==> src/rtl/subtract_8bit_if.sv <==
// Operand/result bundle for subtract_8bit: one qualified operand set in,
// one registered result set out.
interface subtract_8bit_if;
  logic       in_valid;
  logic [7:0] a;
  logic [7:0] b;
  logic       b_in;
  logic [7:0] d;
  logic       b_out;
  logic       out_valid;
  logic       zero;
  logic       ovf;

  modport master (
    output in_valid, a, b, b_in,
    input  d, b_out, out_valid, zero, ovf
  );

  modport slave (
    input  in_valid, a, b, b_in,
    output d, b_out, out_valid, zero, ovf
  );
endinterface

==> src/rtl/subtract_8bit.sv <==
// Registered 8-bit ripple-borrow subtractor: {b_out,d} = a - b - b_in, 1-cycle latency.
// Optional zero/ovf flags are built only when SUBTRACT_8BIT_FLAGS_EN is defined.

module subtract_8bit_cell (
  input  logic a,
  input  logic b,
  input  logic br_in,
  output logic d,
  output logic br_out
);
  assign d      = a ^ b ^ br_in;
  assign br_out = (~a & b) | (~(a ^ b) & br_in);
endmodule

module subtract_8bit (
  input  logic            clk,
  input  logic            rst_n,
  subtract_8bit_if.slave  bus
);
  localparam int W = 8;

  typedef struct packed {
    logic [W-1:0] d;
    logic         b_out;
  } rsp_t;

  logic [W:0]   br;
  logic [W-1:0] d_nxt;
  rsp_t         rsp_nxt;
  rsp_t         rsp_q;
  logic         vld_q;

  assign br[0] = bus.b_in;

  // Ripple chain: each cell hands its borrow to the next more-significant bit.
  for (genvar i = 0; i < W; i++) begin : g_cell
    subtract_8bit_cell u_cell (
      .a      (bus.a[i]),
      .b      (bus.b[i]),
      .br_in  (br[i]),
      .d      (d_nxt[i]),
      .br_out (br[i+1])
    );
  end

  always_comb begin
    rsp_nxt       = '0;
    rsp_nxt.d     = d_nxt;
    rsp_nxt.b_out = br[W];
  end

  // out_valid tracks in_valid every edge; the result only moves on a valid edge.
  always_ff @(posedge clk or negedge rst_n) begin
    if (!rst_n) begin
      vld_q <= 1'b0;
      rsp_q <= '0;
    end else begin
      vld_q <= bus.in_valid;
      if (bus.in_valid) rsp_q <= rsp_nxt;
    end
  end

  assign bus.d         = rsp_q.d;
  assign bus.b_out     = rsp_q.b_out;
  assign bus.out_valid = vld_q;

`ifdef SUBTRACT_8BIT_FLAGS_EN
  logic zero_q;
  logic ovf_q;
  logic zero_nxt;
  logic ovf_nxt;

  // Signed overflow: operand signs differ and the result sign departs from a.
  assign zero_nxt = (d_nxt == '0);
  assign ovf_nxt  = (bus.a[W-1] != bus.b[W-1]) & (d_nxt[W-1] != bus.a[W-1]);

  always_ff @(posedge clk or negedge rst_n) begin
    if (!rst_n) begin
      zero_q <= 1'b0;
      ovf_q  <= 1'b0;
    end else if (bus.in_valid) begin
      zero_q <= zero_nxt;
      ovf_q  <= ovf_nxt;
    end
  end

  assign bus.zero = zero_q;
  assign bus.ovf  = ovf_q;
`else
  assign bus.zero = 1'b0;
  assign bus.ovf  = 1'b0;
`endif

endmodule

==> src/flat_wrapper.sv <==
// flat-port wrapper written by rule: the top's interface ports become plain ports
module subtract_8bit_flat 
  (clk, rst_n, bus_in_valid, bus_a, bus_b, bus_b_in, bus_d, bus_b_out, bus_out_valid, bus_zero, bus_ovf);
  subtract_8bit_if bus_i ();
  input  logic clk;
  input  logic rst_n;
  input wire logic [$bits(bus_i.in_valid)-1:0] bus_in_valid;
  input wire logic [$bits(bus_i.a)-1:0] bus_a;
  input wire logic [$bits(bus_i.b)-1:0] bus_b;
  input wire logic [$bits(bus_i.b_in)-1:0] bus_b_in;
  output wire logic [$bits(bus_i.d)-1:0] bus_d;
  output wire logic [$bits(bus_i.b_out)-1:0] bus_b_out;
  output wire logic [$bits(bus_i.out_valid)-1:0] bus_out_valid;
  output wire logic [$bits(bus_i.zero)-1:0] bus_zero;
  output wire logic [$bits(bus_i.ovf)-1:0] bus_ovf;
  assign bus_i.in_valid = bus_in_valid;
  assign bus_i.a = bus_a;
  assign bus_i.b = bus_b;
  assign bus_i.b_in = bus_b_in;
  assign bus_d = bus_i.d;
  assign bus_b_out = bus_i.b_out;
  assign bus_out_valid = bus_i.out_valid;
  assign bus_zero = bus_i.zero;
  assign bus_ovf = bus_i.ovf;
  subtract_8bit u_core (.clk(clk), .rst_n(rst_n), .bus(bus_i));
endmodule
==> config.mk <==
export PLATFORM = ihp-sg13g2
export DESIGN_NAME = subtract_8bit_flat
export DESIGN_NICKNAME = d
export VERILOG_FILES = /design/src/rtl/subtract_8bit_if.sv /design/src/rtl/subtract_8bit.sv /design/src/flat_wrapper.sv
export SDC_FILE = /design/constraint.sdc
export NUM_CORES = 1
export LEC_CHECK = 0
export BUFFER_PORTS_ARGS = -buffer_cell sg13g2_buf_2
export CORE_AREA = 18 18 81 84
export CTS_CLUSTER_SIZE = 4
export DETAILED_ROUTE_END_ITERATION = 12
export DIE_AREA = 0 0 99 102
export HOLD_SLACK_MARGIN = 0.08
export PLACE_DENSITY = 0.7
export SLEW_MARGIN = 20
export SYNTH_ARGS = -nofsm -noshare
export SYNTH_HDL_FRONTEND = slang
export SYNTH_SLANG_ARGS = --single-unit
==> constraint.sdc <==
create_clock -name clk -period 1.3 [get_ports clk]
set_input_delay 0.13 -clock clk [delete_from_list [all_inputs] [get_ports clk]]
set_output_delay 0.13 -clock clk [all_outputs]
set_load 0.03 [all_outputs]
=== Word level (Yosys, flattened, before mapping) ===
Index checks and enable logic that the tools add are counted.

* Flip-flop bits (word level): 10
* Output and inout port bits: 12
* Word-level logic and storage cells: 59

* Bitwise logic cells: 56

{| class="wikitable"
|+ Operators by type and width
! cell !! number
|-
| $and A1 B1 Y1 || 16
|-
| $not A1 Y1 || 16
|-
| $xor A1 B1 Y1 || 16
|-
| $or A1 B1 Y1 || 8
|}

=== Longest topological paths before layout ===
Gate-level depths: netlist of run 1.

* Depth in word-level cells: 18
* Gate-level depth with buffers: 6
* Gate-level depth less buffers: 6

=== Modules after synthesis ===
From an unflattened synthesis of run 1, not the netlist that was laid out.

* Cell total of the unflattened synthesis: 63
* Area, all modules: 1141.3 µm²

{| class="wikitable"
|+ By module, submodules not included
! module !! instances !! cells an instance !! area each (µm²) !! seq. area each (µm²)
|-
| subtract_8bit || 1 || 23 || 720.3 || 489.9
|-
| subtract_8bit_cell || 8 || 5 || 52.6 || 0.0
|}

=== Least setup slack after synthesis of run 1 ===
OpenSTA, ideal clock, no wires.

* Kind: input to register
* Start point: input bus_b[0]
* End point: register u_core.rsp_q (netlist bit u_core.bus.b_out)
* Setup time: 0.119 ns
* Arrival time: 0.854 ns
* Required time: 1.181 ns
* Slack: 0.327 ns
* Cell stages on the path: 6
* Buffers on the path: 0
* Cells stage by stage: or2_1 -> a21oi_2 -> o21ai_1 -> a221oi_1 -> a21oi_1 -> a21o_1

* Word-level cells in the longest chain between the ends: 18
* Elaborated cells on any way between the ends: 19
* Classes of those cells: bitwise: 19

{| class="wikitable"
|+ Ends and longest elaborated chain
! what !! RTL line !! RTL
|-
| start, declared || flat_wrapper.sv:9 || <nowiki>input wire logic [$bits(bus_i.b)-1:0] bus_b;</nowiki>
|-
| $xor A1 B1 Y1 || subtract_8bit.sv:12 || <nowiki>assign br_out = (~a & b) | (~(a ^ b) & br_in);</nowiki>
|-
| $not A1 Y1 || subtract_8bit.sv:12 ||
|-
| $and A1 B1 Y1 || subtract_8bit.sv:12 ||
|-
| $or A1 B1 Y1 * || subtract_8bit.sv:12 ||
|-
| $and A1 B1 Y1 * || subtract_8bit.sv:12 ||
|-
| $or A1 B1 Y1 * || subtract_8bit.sv:12 ||
|-
| $and A1 B1 Y1 * || subtract_8bit.sv:12 ||
|-
| $or A1 B1 Y1 * || subtract_8bit.sv:12 ||
|-
| [... 2 more ...] || - ||
|-
| $and A1 B1 Y1 * || subtract_8bit.sv:12 ||
|-
| $or A1 B1 Y1 * || subtract_8bit.sv:12 ||
|-
| $and A1 B1 Y1 * || subtract_8bit.sv:12 ||
|-
| $or A1 B1 Y1 * || subtract_8bit.sv:12 ||
|-
| $and A1 B1 Y1 * || subtract_8bit.sv:12 ||
|-
| $or A1 B1 Y1 * || subtract_8bit.sv:12 ||
|-
| $and A1 B1 Y1 * || subtract_8bit.sv:12 ||
|-
| $or A1 B1 Y1 * || subtract_8bit.sv:12 ||
|-
| end signal, assigned || subtract_8bit.sv:59 || <nowiki>if (bus.in_valid) rsp_q <= rsp_nxt;</nowiki>
|-
| end, declared || subtract_8bit.sv:30 || <nowiki>rsp_t rsp_q;</nowiki>
|}

Mark *: on every way between the ends. The rest lies on a longest branch, timed or not.
A chain may end at the register's enable or synchronous reset.

=== Worst setup path in the final report of run 1 ===
Same ends and word-level chain as after synthesis.

==> impl_summary.txt, run 1 <==
----------------------------------------------------
[Final layout]
  Fillers ... between 200 and 300
  Final instance count without filler cells ... between 100 and 150
  Share of post-route cells with drive strength above 1 ... around 28%
  Area growth from synthesis to final layout ... 21.16%
  Sequential cell area ... just under 500 um2
  Commonest cells after routing, fill and taps aside ... sg13g2_buf_2 (32), sg13g2_xnor2_1 (12), sg13g2_dfrbpq_1 (10)
  Leading cell type in the layout, fill and taps excluded ... sg13g2_buf_2
  Number of diodes added for antenna fixing ... 0
  Area of the multi-input gates ... roughly 830 um2
  Layout net count ... 149

[CTS]
  Bufs on Longest Clock Path ... 2
  Number of setup buffers added after CTS ... 0
  Clock transition at the registers of the reported paths ... around 0.050 ns
  Root Driver ... sg13g2_buf_2
  TritonCTS clock tree ... built
  H-Tree Depth ... 1
  Clock latency on the worst-skew pair ... approximately 0.15 ns
  TritonCTS buffer count ... 3
  CTS resizes ... 0
  # hold bufs at CTS ... 0
  Clock sink count ... 10

[Synth]
  Synthesized-area fraction occupied by xor and xnor cells ... 12.70%
  FF+latch count, synth ... 10
  Average footprint of a synthesized cell ... approximately 14 um2
  Cell area after technology mapping ... roughly 0.0014 mm2
  Total number of yosys warnings ... 1
  Number of unique standard cell types used by synthesis ... 25
  Compound-cell area share of the yosys netlist ... approximately 16%
  Gate count after technology mapping ... 95
  Share of synthesized area occupied by flip-flops and latches ... 35.71%
  Largest family of logic cells by synthesized area ... simple AND/OR/NAND/NOR gates
  Multiplexer share of the synthesized area ... about 5.3%
  Main flop type after synthesis ... sg13g2_dfrbpq_1
  Basic-gate share of the synthesized area counting and, or, nand and nor cells ... between 20% and 30%

[STA]
  Final count of hold timing violations ... 0
  Fin crit share ... approximately three quarters
  Fin Clk Skew ... 0 ns
  Total of endpoints with negative setup slack in the final report ... 0
  Max-fanout violation count ... 0
  Count of final max-slew check failures ... 0
  Final critical delay including setup and external delays ... ~0.98 ns
  Total Neg Setup Slack ... 0 ns
  Unrepaired setup endpoints after global routing ... no
  Slew at the pin closest to its max-slew limit ... 0.2399 ns
  Maximum achievable frequency ... approximately 1.0 GHz
  Post-route worst setup slack ... 0.3152 ns
  Relative slew margins ... about nine tenths

[Critical path]
  Setup slack of the worst register-to-register path ... 0.82 ns
  WP data required ... 1.35 ns
  Reg-to-reg critical path endpoint ... u_core.bus.b_out
  Number of buffer and inverter stages on the critical path ... 1
  Critical path arrival ... roughly 1.0 ns
  Nature of the critical path endpoint ... flip-flop
  Count of cells along the worst register-to-register path ... 2
  Cell family with the largest share of critical-path delay ... compound AO/OA/AOI/OAI gates
  Max incr delay on CP ... 0.26 ns
  Cell Chain, Critical Path ... buf_2, or2_1, a21oi_2, o21ai_1, a221oi_1, a21oi_1, a21o_1
  Crit. Startpoint ... bus_b[0]
  Kind of critical path ... input pin to flip-flop
  Setup crit start kind ... input pin
  Worst reg2reg path startpoint ... u_core.bus.b_out
  Critical Path Fanout Max ... 3
  Instance count on the critical path ... 7
  Crit path max-delay cell type ... sg13g2_a221oi_1

[Job]
  Number of violations of the max-capacitance limit ... 0

[Routing]
  Mean number of vias per cell ... 5.276
  Total routed wirelength ... about 2500 um
  Wire length per cell after detailed routing ... a little under 20 um
  Starting DRC count in detailed routing ... 32
  Post-detailed-route DRC marker count ... 0
  Via count ... 670
  Number of iterations in the first detailed-routing pass ... 4
  DRT antenna net count ... 0

[Floorplan]
  Number of top-level design ports ... 32
  Num tapcells ... 0
  Area of the core region ... approximately 0.004 mm2
  Die Wd ... 99 um
  Die Outline Area ... about 0.010 mm2
  Number of standard-cell rows in the floorplan ... 17
  Die boundary height ... between 100 and 150 um
  Starting Density ... between 30% and 40%

[Worst hold path]
  Hold path endpoint ... u_core.bus.out_valid
  Source of the worst hold timing path ... bus_in_valid
  Worst Hold Path Cells ... 1
  Kind of path behind the tightest hold check ... input pin to flip-flop

[Power]
  Static leakage ... 155.1 nW
  Power density over the cells ... roughly 510 mW/mm2
  VDD IR-drop max ... 1048 uV

[Global route]
  Wire length of the first global-routing pass ... 4168 um
  Maximum number of pins on one net before global-route repair ... 9
  Total GRT Usage ... around 3.7%
  Grt ovf ... 0
  Vias in the first global route ... around 730
  Number of antenna violations at the first check in global routing ... 0

[Placement]
  Final Wtd Congestion ... between 0.4 and 0.5
  Number of placed cells counting well taps ... approximately 120
  Detailed Place HPWL ... about 2300 um
  Port buffer count ... 29
  Worst setup slack after placement ... 0.1489 ns

[Status]
  Result of the run ... finished, final reports clean

----------------------------------------------------
==> cells in the mapped netlist, drive strengths merged (3+ instances only) <==
cell type / count / area, um2
xnor2: 12 / 174.2
dfrbpq: 10 / 489.9
a21oi: 9 / 87.09
nand2b: 9 / 81.65
nor2: 9 / 65.32
nor2b: 7 / 67.13
o21ai: 7 / 63.50
nand2: 5 / 36.29
inv: 4 / 21.77
mux2: 4 / 72.58
a221oi: 3 / 43.55
buf: 3 / 21.77
==> registers in the layout, summed over array words and instances (netlist names) <==
| name | cells |
|---|---|
| u_core.bus.out_valid | 1 |
| u_core.bus.d | 8 |
| u_core.bus.b_out | 1 |
==> metal layers <==
layer,global-route usage [%],share of wire (%),up-vias,routed length [um]
Metal1,-,-,391,-
Metal2,9.591,56,275,1416
Metal3,5.500,43,4,1072
Metal4,0,0.88,0,22
Metal5,0,0,-,0
==> worst register-to-register path, delay by kind of cell, from the launching register on <==
family,cells,stage delay (ns)
flops,1,0.19
simple gates,1,0.11
compound gates,1,0.08
==> logic make-up after synthesis <==
family                 Yosys count
AND/OR/NAND/NOR                 40
AO/OA/AOI/OAI                   21
XOR/XNOR                        12
flip-flops                      10
buffers and inverters            7
multiplexers                     4
other                            1
==> through the flow <==
step | hold slack (ns) | util (%) | instance area [um2] | total power, mW
final | 0.09785 | 41.45 | 1662 | 0.8507
after global routing | 0.09606 | 41.45 | 1662 | 0.8980
after CTS | 0.09689 | 41.45 | 1662 | 0.8597
after detailed placement | 0.2642 | 40.77 | 1635 | 0.7579
after global placement | 0.2669 | 40.77 | 1635 | 0.7533
after floorplan | 0.1622 | - | 1379 | 0.6636
==> area by class of cell <==
class                           count  share of cell area [%]
Sequential cell                    10                   29.48
Multi-Input combinational cell     77                   50.00
Clock buffer                        3                   1.638
Tie cell                            2                  0.8734
Timing Repair Buffer               31                   16.70
Inverter                            4                   1.310
==> where the power goes <==
part | switching [mW] | internal, mW
registers | 0.0159 | 0.478
clock network | 0.0572 | 0.0458
logic | 0.143 | 0.111
==> worst max-delay path by stage <==
stage | to
final | u_core.bus.b_out
after global routing | u_core.bus.b_out
after CTS | u_core.bus.b_out
after detailed placement | u_core.bus.b_out
after global placement | u_core.bus.b_out
after floorplan | u_core.bus.b_out
No activity file was read; power rests on OpenSTA's default activity.
==> run 2: changes to the inputs <==
--- a/config.mk
+++ b/config.mk
@@ -5,13 +5,14 @@
 export SDC_FILE = /design/constraint.sdc
 export NUM_CORES = 1
 export LEC_CHECK = 0
+export ABC_AREA = 1
 export BUFFER_PORTS_ARGS = -buffer_cell sg13g2_buf_2
 export CORE_AREA = 18 18 81 84
 export CTS_CLUSTER_SIZE = 4
 export DETAILED_ROUTE_END_ITERATION = 12
 export DIE_AREA = 0 0 99 102
 export HOLD_SLACK_MARGIN = 0.08
-export PLACE_DENSITY = 0.7
+export PLACE_DENSITY = 0.66
 export SLEW_MARGIN = 20
 export SYNTH_ARGS = -nofsm -noshare
 export SYNTH_HDL_FRONTEND = slang
==> constraint.sdc (replaced) <==
create_clock -name clk -period 1 [get_ports clk]
set_input_delay 0.1 -clock clk [delete_from_list [all_inputs] [get_ports clk]]
set_output_delay 0.1 -clock clk [all_outputs]
set_load 0.03 [all_outputs]
==> run 2 against run 1 <==
  * The flow now finishes with violations (negative setup slack)
  * Area after synthesis decreased by 12%
  * Cell count is 7.9% higher
  * Design area increased by 4.8%
  * Flip-flop and latch count is the same
  * Sequential power grew 26%
  * Largest power group unchanged
  * Highest routed layer unchanged
==> impl_summary.txt, run 2 <==
----------------------------------------------------
[Job]
  Number of violations of the max-capacitance limit ... 0

[STA]
  Maximum achievable frequency ... between 0.9 and 1 GHz
  Max-fanout violation count ... 0
  Post-route worst hold slack ... roughly 0.13 ns
  Total of endpoints with negative setup slack in the final report ... 1
  Fin Clk Skew ... 0 ns
  Count of final max-slew check failures ... 0
  Fin crit share ... 101.0%
  Final count of hold timing violations ... 0
  Unrepaired setup endpoints after global routing ... yes
  Final critical delay including setup and external delays ... ~1.0 ns
  Post-route worst setup slack ... -0.009948 ns
  Slew at the pin closest to its max-slew limit ... 0.1895 ns
  Relative slew margins ... ~90%

[Global route]
  Vias in the first global route ... 670
  Maximum number of pins on one net before global-route repair ... 9
  Grt ovf ... 0
  Number of antenna violations at the first check in global routing ... 0
  Wire length of the first global-routing pass ... between 3000 and 4000 um
  Total GRT Usage ... 3.776%

[Synth]
  FF+latch count, synth ... 10
  Largest family of logic cells by synthesized area ... simple AND/OR/NAND/NOR gates
  Average footprint of a synthesized cell ... around 15 um2
  Share of synthesized area occupied by flip-flops and latches ... between 40% and 50%
  Area contributors post-synth ... sg13g2_dfrbpq_1 (40%), sg13g2_nand2_2 (13%), sg13g2_xnor2_1 (8.4%), sg13g2_xor2_1 (7.2%), sg13g2_a21oi_1 (6.0%)
  Most instantiated library cell after synthesis ... sg13g2_nand2_2
  Most frequent cells after synthesis ... sg13g2_nand2_2 (15), sg13g2_dfrbpq_1 (10), sg13g2_a21oi_1 (8)
  Main flop type after synthesis ... sg13g2_dfrbpq_1
  Basic-gate share of the synthesized area counting and, or, nand and nor cells ... approximately 28%
  Multiplexer share of the synthesized area ... 0%
  Number of unique standard cell types used by synthesis ... 21
  Proportion of netlist area held by the largest area contributor ... roughly 40%
  Largest area contributor in the netlist ... sg13g2_dfrbpq_1
  Compound-cell area share of the yosys netlist ... 7.643%
  Cell area after technology mapping ... between 0.001 and 0.0015 mm2
  Synthesized-area fraction occupied by xor and xnor cells ... between 15 and 20%
  Total number of yosys warnings ... 1
  Gate count after technology mapping ... 80

[Critical path]
  Max incr delay on CP ... 0.11 ns
  Cell family with the largest share of critical-path delay ... simple AND/OR/NAND/NOR gates
  Number of buffer and inverter stages on the critical path ... 2
  Crit. Startpoint ... bus_b_in
  Critical path arrival ... 1.05 ns
  Critical Path Fanout Max ... 2
  Worst reg2reg path startpoint ... u_core.bus.d[2]
  Crit path max-delay cell type ... sg13g2_o21ai_1
  Kind of critical path ... input pin to flip-flop
  WP data required ... 1.04 ns
  Setup crit start kind ... input pin
  Crit path top cell by count ... sg13g2_nand2_2
  Nature of the critical path endpoint ... flip-flop
  Cell Chain, Critical Path ... buf_4, inv_8, o21ai_1, nand2_1, nand2_2, nand2_2, nand2_2, nand2_2, nand2_2, nand2_2, nand2_2, nand2_2, nand2_2, nand2_2, nand2_2, nand2_2, nand2_2, nand2_2, nand2_2

[Routing]
  Mean number of vias per cell ... between 4 and 5
  Starting DRC count in detailed routing ... 44
  DRT antenna net count ... 0
  Post-detailed-route DRC marker count ... 0
  Highest metal layer with signal wires ... Metal4
  Via count ... a little over 600
  Total routed wirelength ... around 2500 um
  Number of iterations in the first detailed-routing pass ... 4
  Wire length on Metal2 ... 1606 um
  Total Metal4 wirelength after detailed routing ... around 28 um
  Metal3 WL post-DR ... 907 um
  Wire length per cell after detailed routing ... between 15 and 20 um

[Floorplan]
  Starting Density ... a little under a third
  Number of standard-cell rows in the floorplan ... 17
  Die Outline Area ... 0.01010 mm2
  Die boundary height ... roughly 100 um
  Number of top-level design ports ... 32
  Area of the core region ... about 0.0040 mm2
  Num tapcells ... 0
  Die Wd ... a little under 100 um

[CTS]
  Root Driver ... sg13g2_buf_2
  Clock sink count ... 10
  Clock latency on the worst-skew pair ... roughly 0.15 ns
  TritonCTS clock tree ... built
  Clock transition at the registers of the reported paths ... 0.05 ns
  Bufs on Longest Clock Path ... 2
  TritonCTS buffer count ... 3
  H-Tree Depth ... 1

[Power]
  Power density over the cells ... about 630 mW/mm2
  VDD IR-drop max ... 7327 uV
  Static leakage ... approximately 150 nW

[Placement]
  Port buffer count ... 29
  Final Wtd Congestion ... 0.4899
  Placed instance area ... 0.001537 mm2
  Detailed Place HPWL ... 2034 um

[Worst hold path]
  Kind of path behind the tightest hold check ... input pin to async pin

[Final layout]
  Final Cell Area ... ~0.0017 mm2
  Leading cell type in the layout, fill and taps excluded ... sg13g2_buf_2
  Number of flip-flops under the largest register name ... 8
  Number of diodes added for antenna fixing ... 0
  Share of post-route cells with drive strength above 1 ... around two fifths
  Commonest cells after routing, fill and taps aside ... sg13g2_buf_2 (32), sg13g2_buf_1 (24), sg13g2_nand2_2 (15)
  Layout net count ... about 160
  Area growth from synthesis to final layout ... 43.93%

[Status]
  Violations in the final reports ... negative setup slack
  Result of the run ... finished with violations

----------------------------------------------------
[run 2: changes by cell type in the layout (fill, tap and decap cells not counted), sizes merged, moves of 3 or more]
cell	delta
buf	+24
nor2b	-6
nand2b	-3
inv	+3
a221oi	-3
mux2	-4
o21ai	-6
xnor2	-5
nand2	+13
xor2	+6
[run 2: area by class of cell]
class / count / area, um2
inverters: 7 / 63.50
multi-input cells: 59 / 633.2
clock buffers: 3 / 27.22
repair buffers: 56 / 513.5
tie cells: 2 / 14.52
fillers: 264 / 2268
flip-flops and latches: 10 / 489.9
[run 2: cell families (layout without fill, tap and decap cells)]
group                     count (synthesis)  count (layout)
AOI/OAI and AO/OA                        10              10
xor gates and xnor gates                 13              13
buffers and inverters                    10              66
DFF                                      10              10
other                                     1               2
and+or+nand+nor                          36              36
[run 2: path summary, 6_finish.rpt]
check,cells past startpoint,slack [ns],to
setup / recovery,19,-0.01,u_core.bus.d[7]
hold / removal,1,0.13,u_core.bus.d[4]
setup reg to reg,2,0.57,u_core.bus.d[2]
hold reg to reg,2,0.30,u_core.bus.d[0]
max in group asynchronous,2,0.62,u_core.bus.d[3]
min in group clk,2,0.14,u_core.bus.d[1]
[run 2: timing repair]
action / in CTS / in global routing
hold buffers: 1 / 0
setup buffers: 19 / 3
gates resized for setup: 3 / 6
pin swaps: 2 / 5
endpoints found under the setup margin: 3 / 7
endpoints found under the hold margin: 1 / 0
[run 2: metrics by stage]
step | instances | setup TNS (ns) | utilization [%] | worst slack (ns) | total power, mW
after floorplan | 81 | -0.1171 | - | -0.06893 | 0.8141
after detailed placement | 119 | -0.7577 | 38.33 | -0.2318 | 0.9341
after global placement | 119 | -0.5664 | 38.33 | -0.1917 | 0.9240
after global routing | 137 | -0.3256 | 43.44 | -0.09988 | 1.152
after CTS | 142 | -0.04726 | 43.76 | -0.03080 | 1.098
final | 137 | -0.009948 | 43.44 | -0.009948 | 1.089
[run 2: layer usage]
| metal | global-route usage [%] | vias up |
|---|---|---|
| Metal1 | - | 365 |
| Metal2 | 10.06 | 240 |
| Metal3 | 5.500 | 4 |
| Metal4 | 0 | 0 |
| Metal5 | 0 | - |
[run 2: where the power goes]
group | internal (mW) | total, mW | switching (mW)
logic | 0.150 | 0.334 | 0.184
registers | 0.603 | 0.622 | 0.0191
clock network | 0.0595 | 0.134 | 0.0739
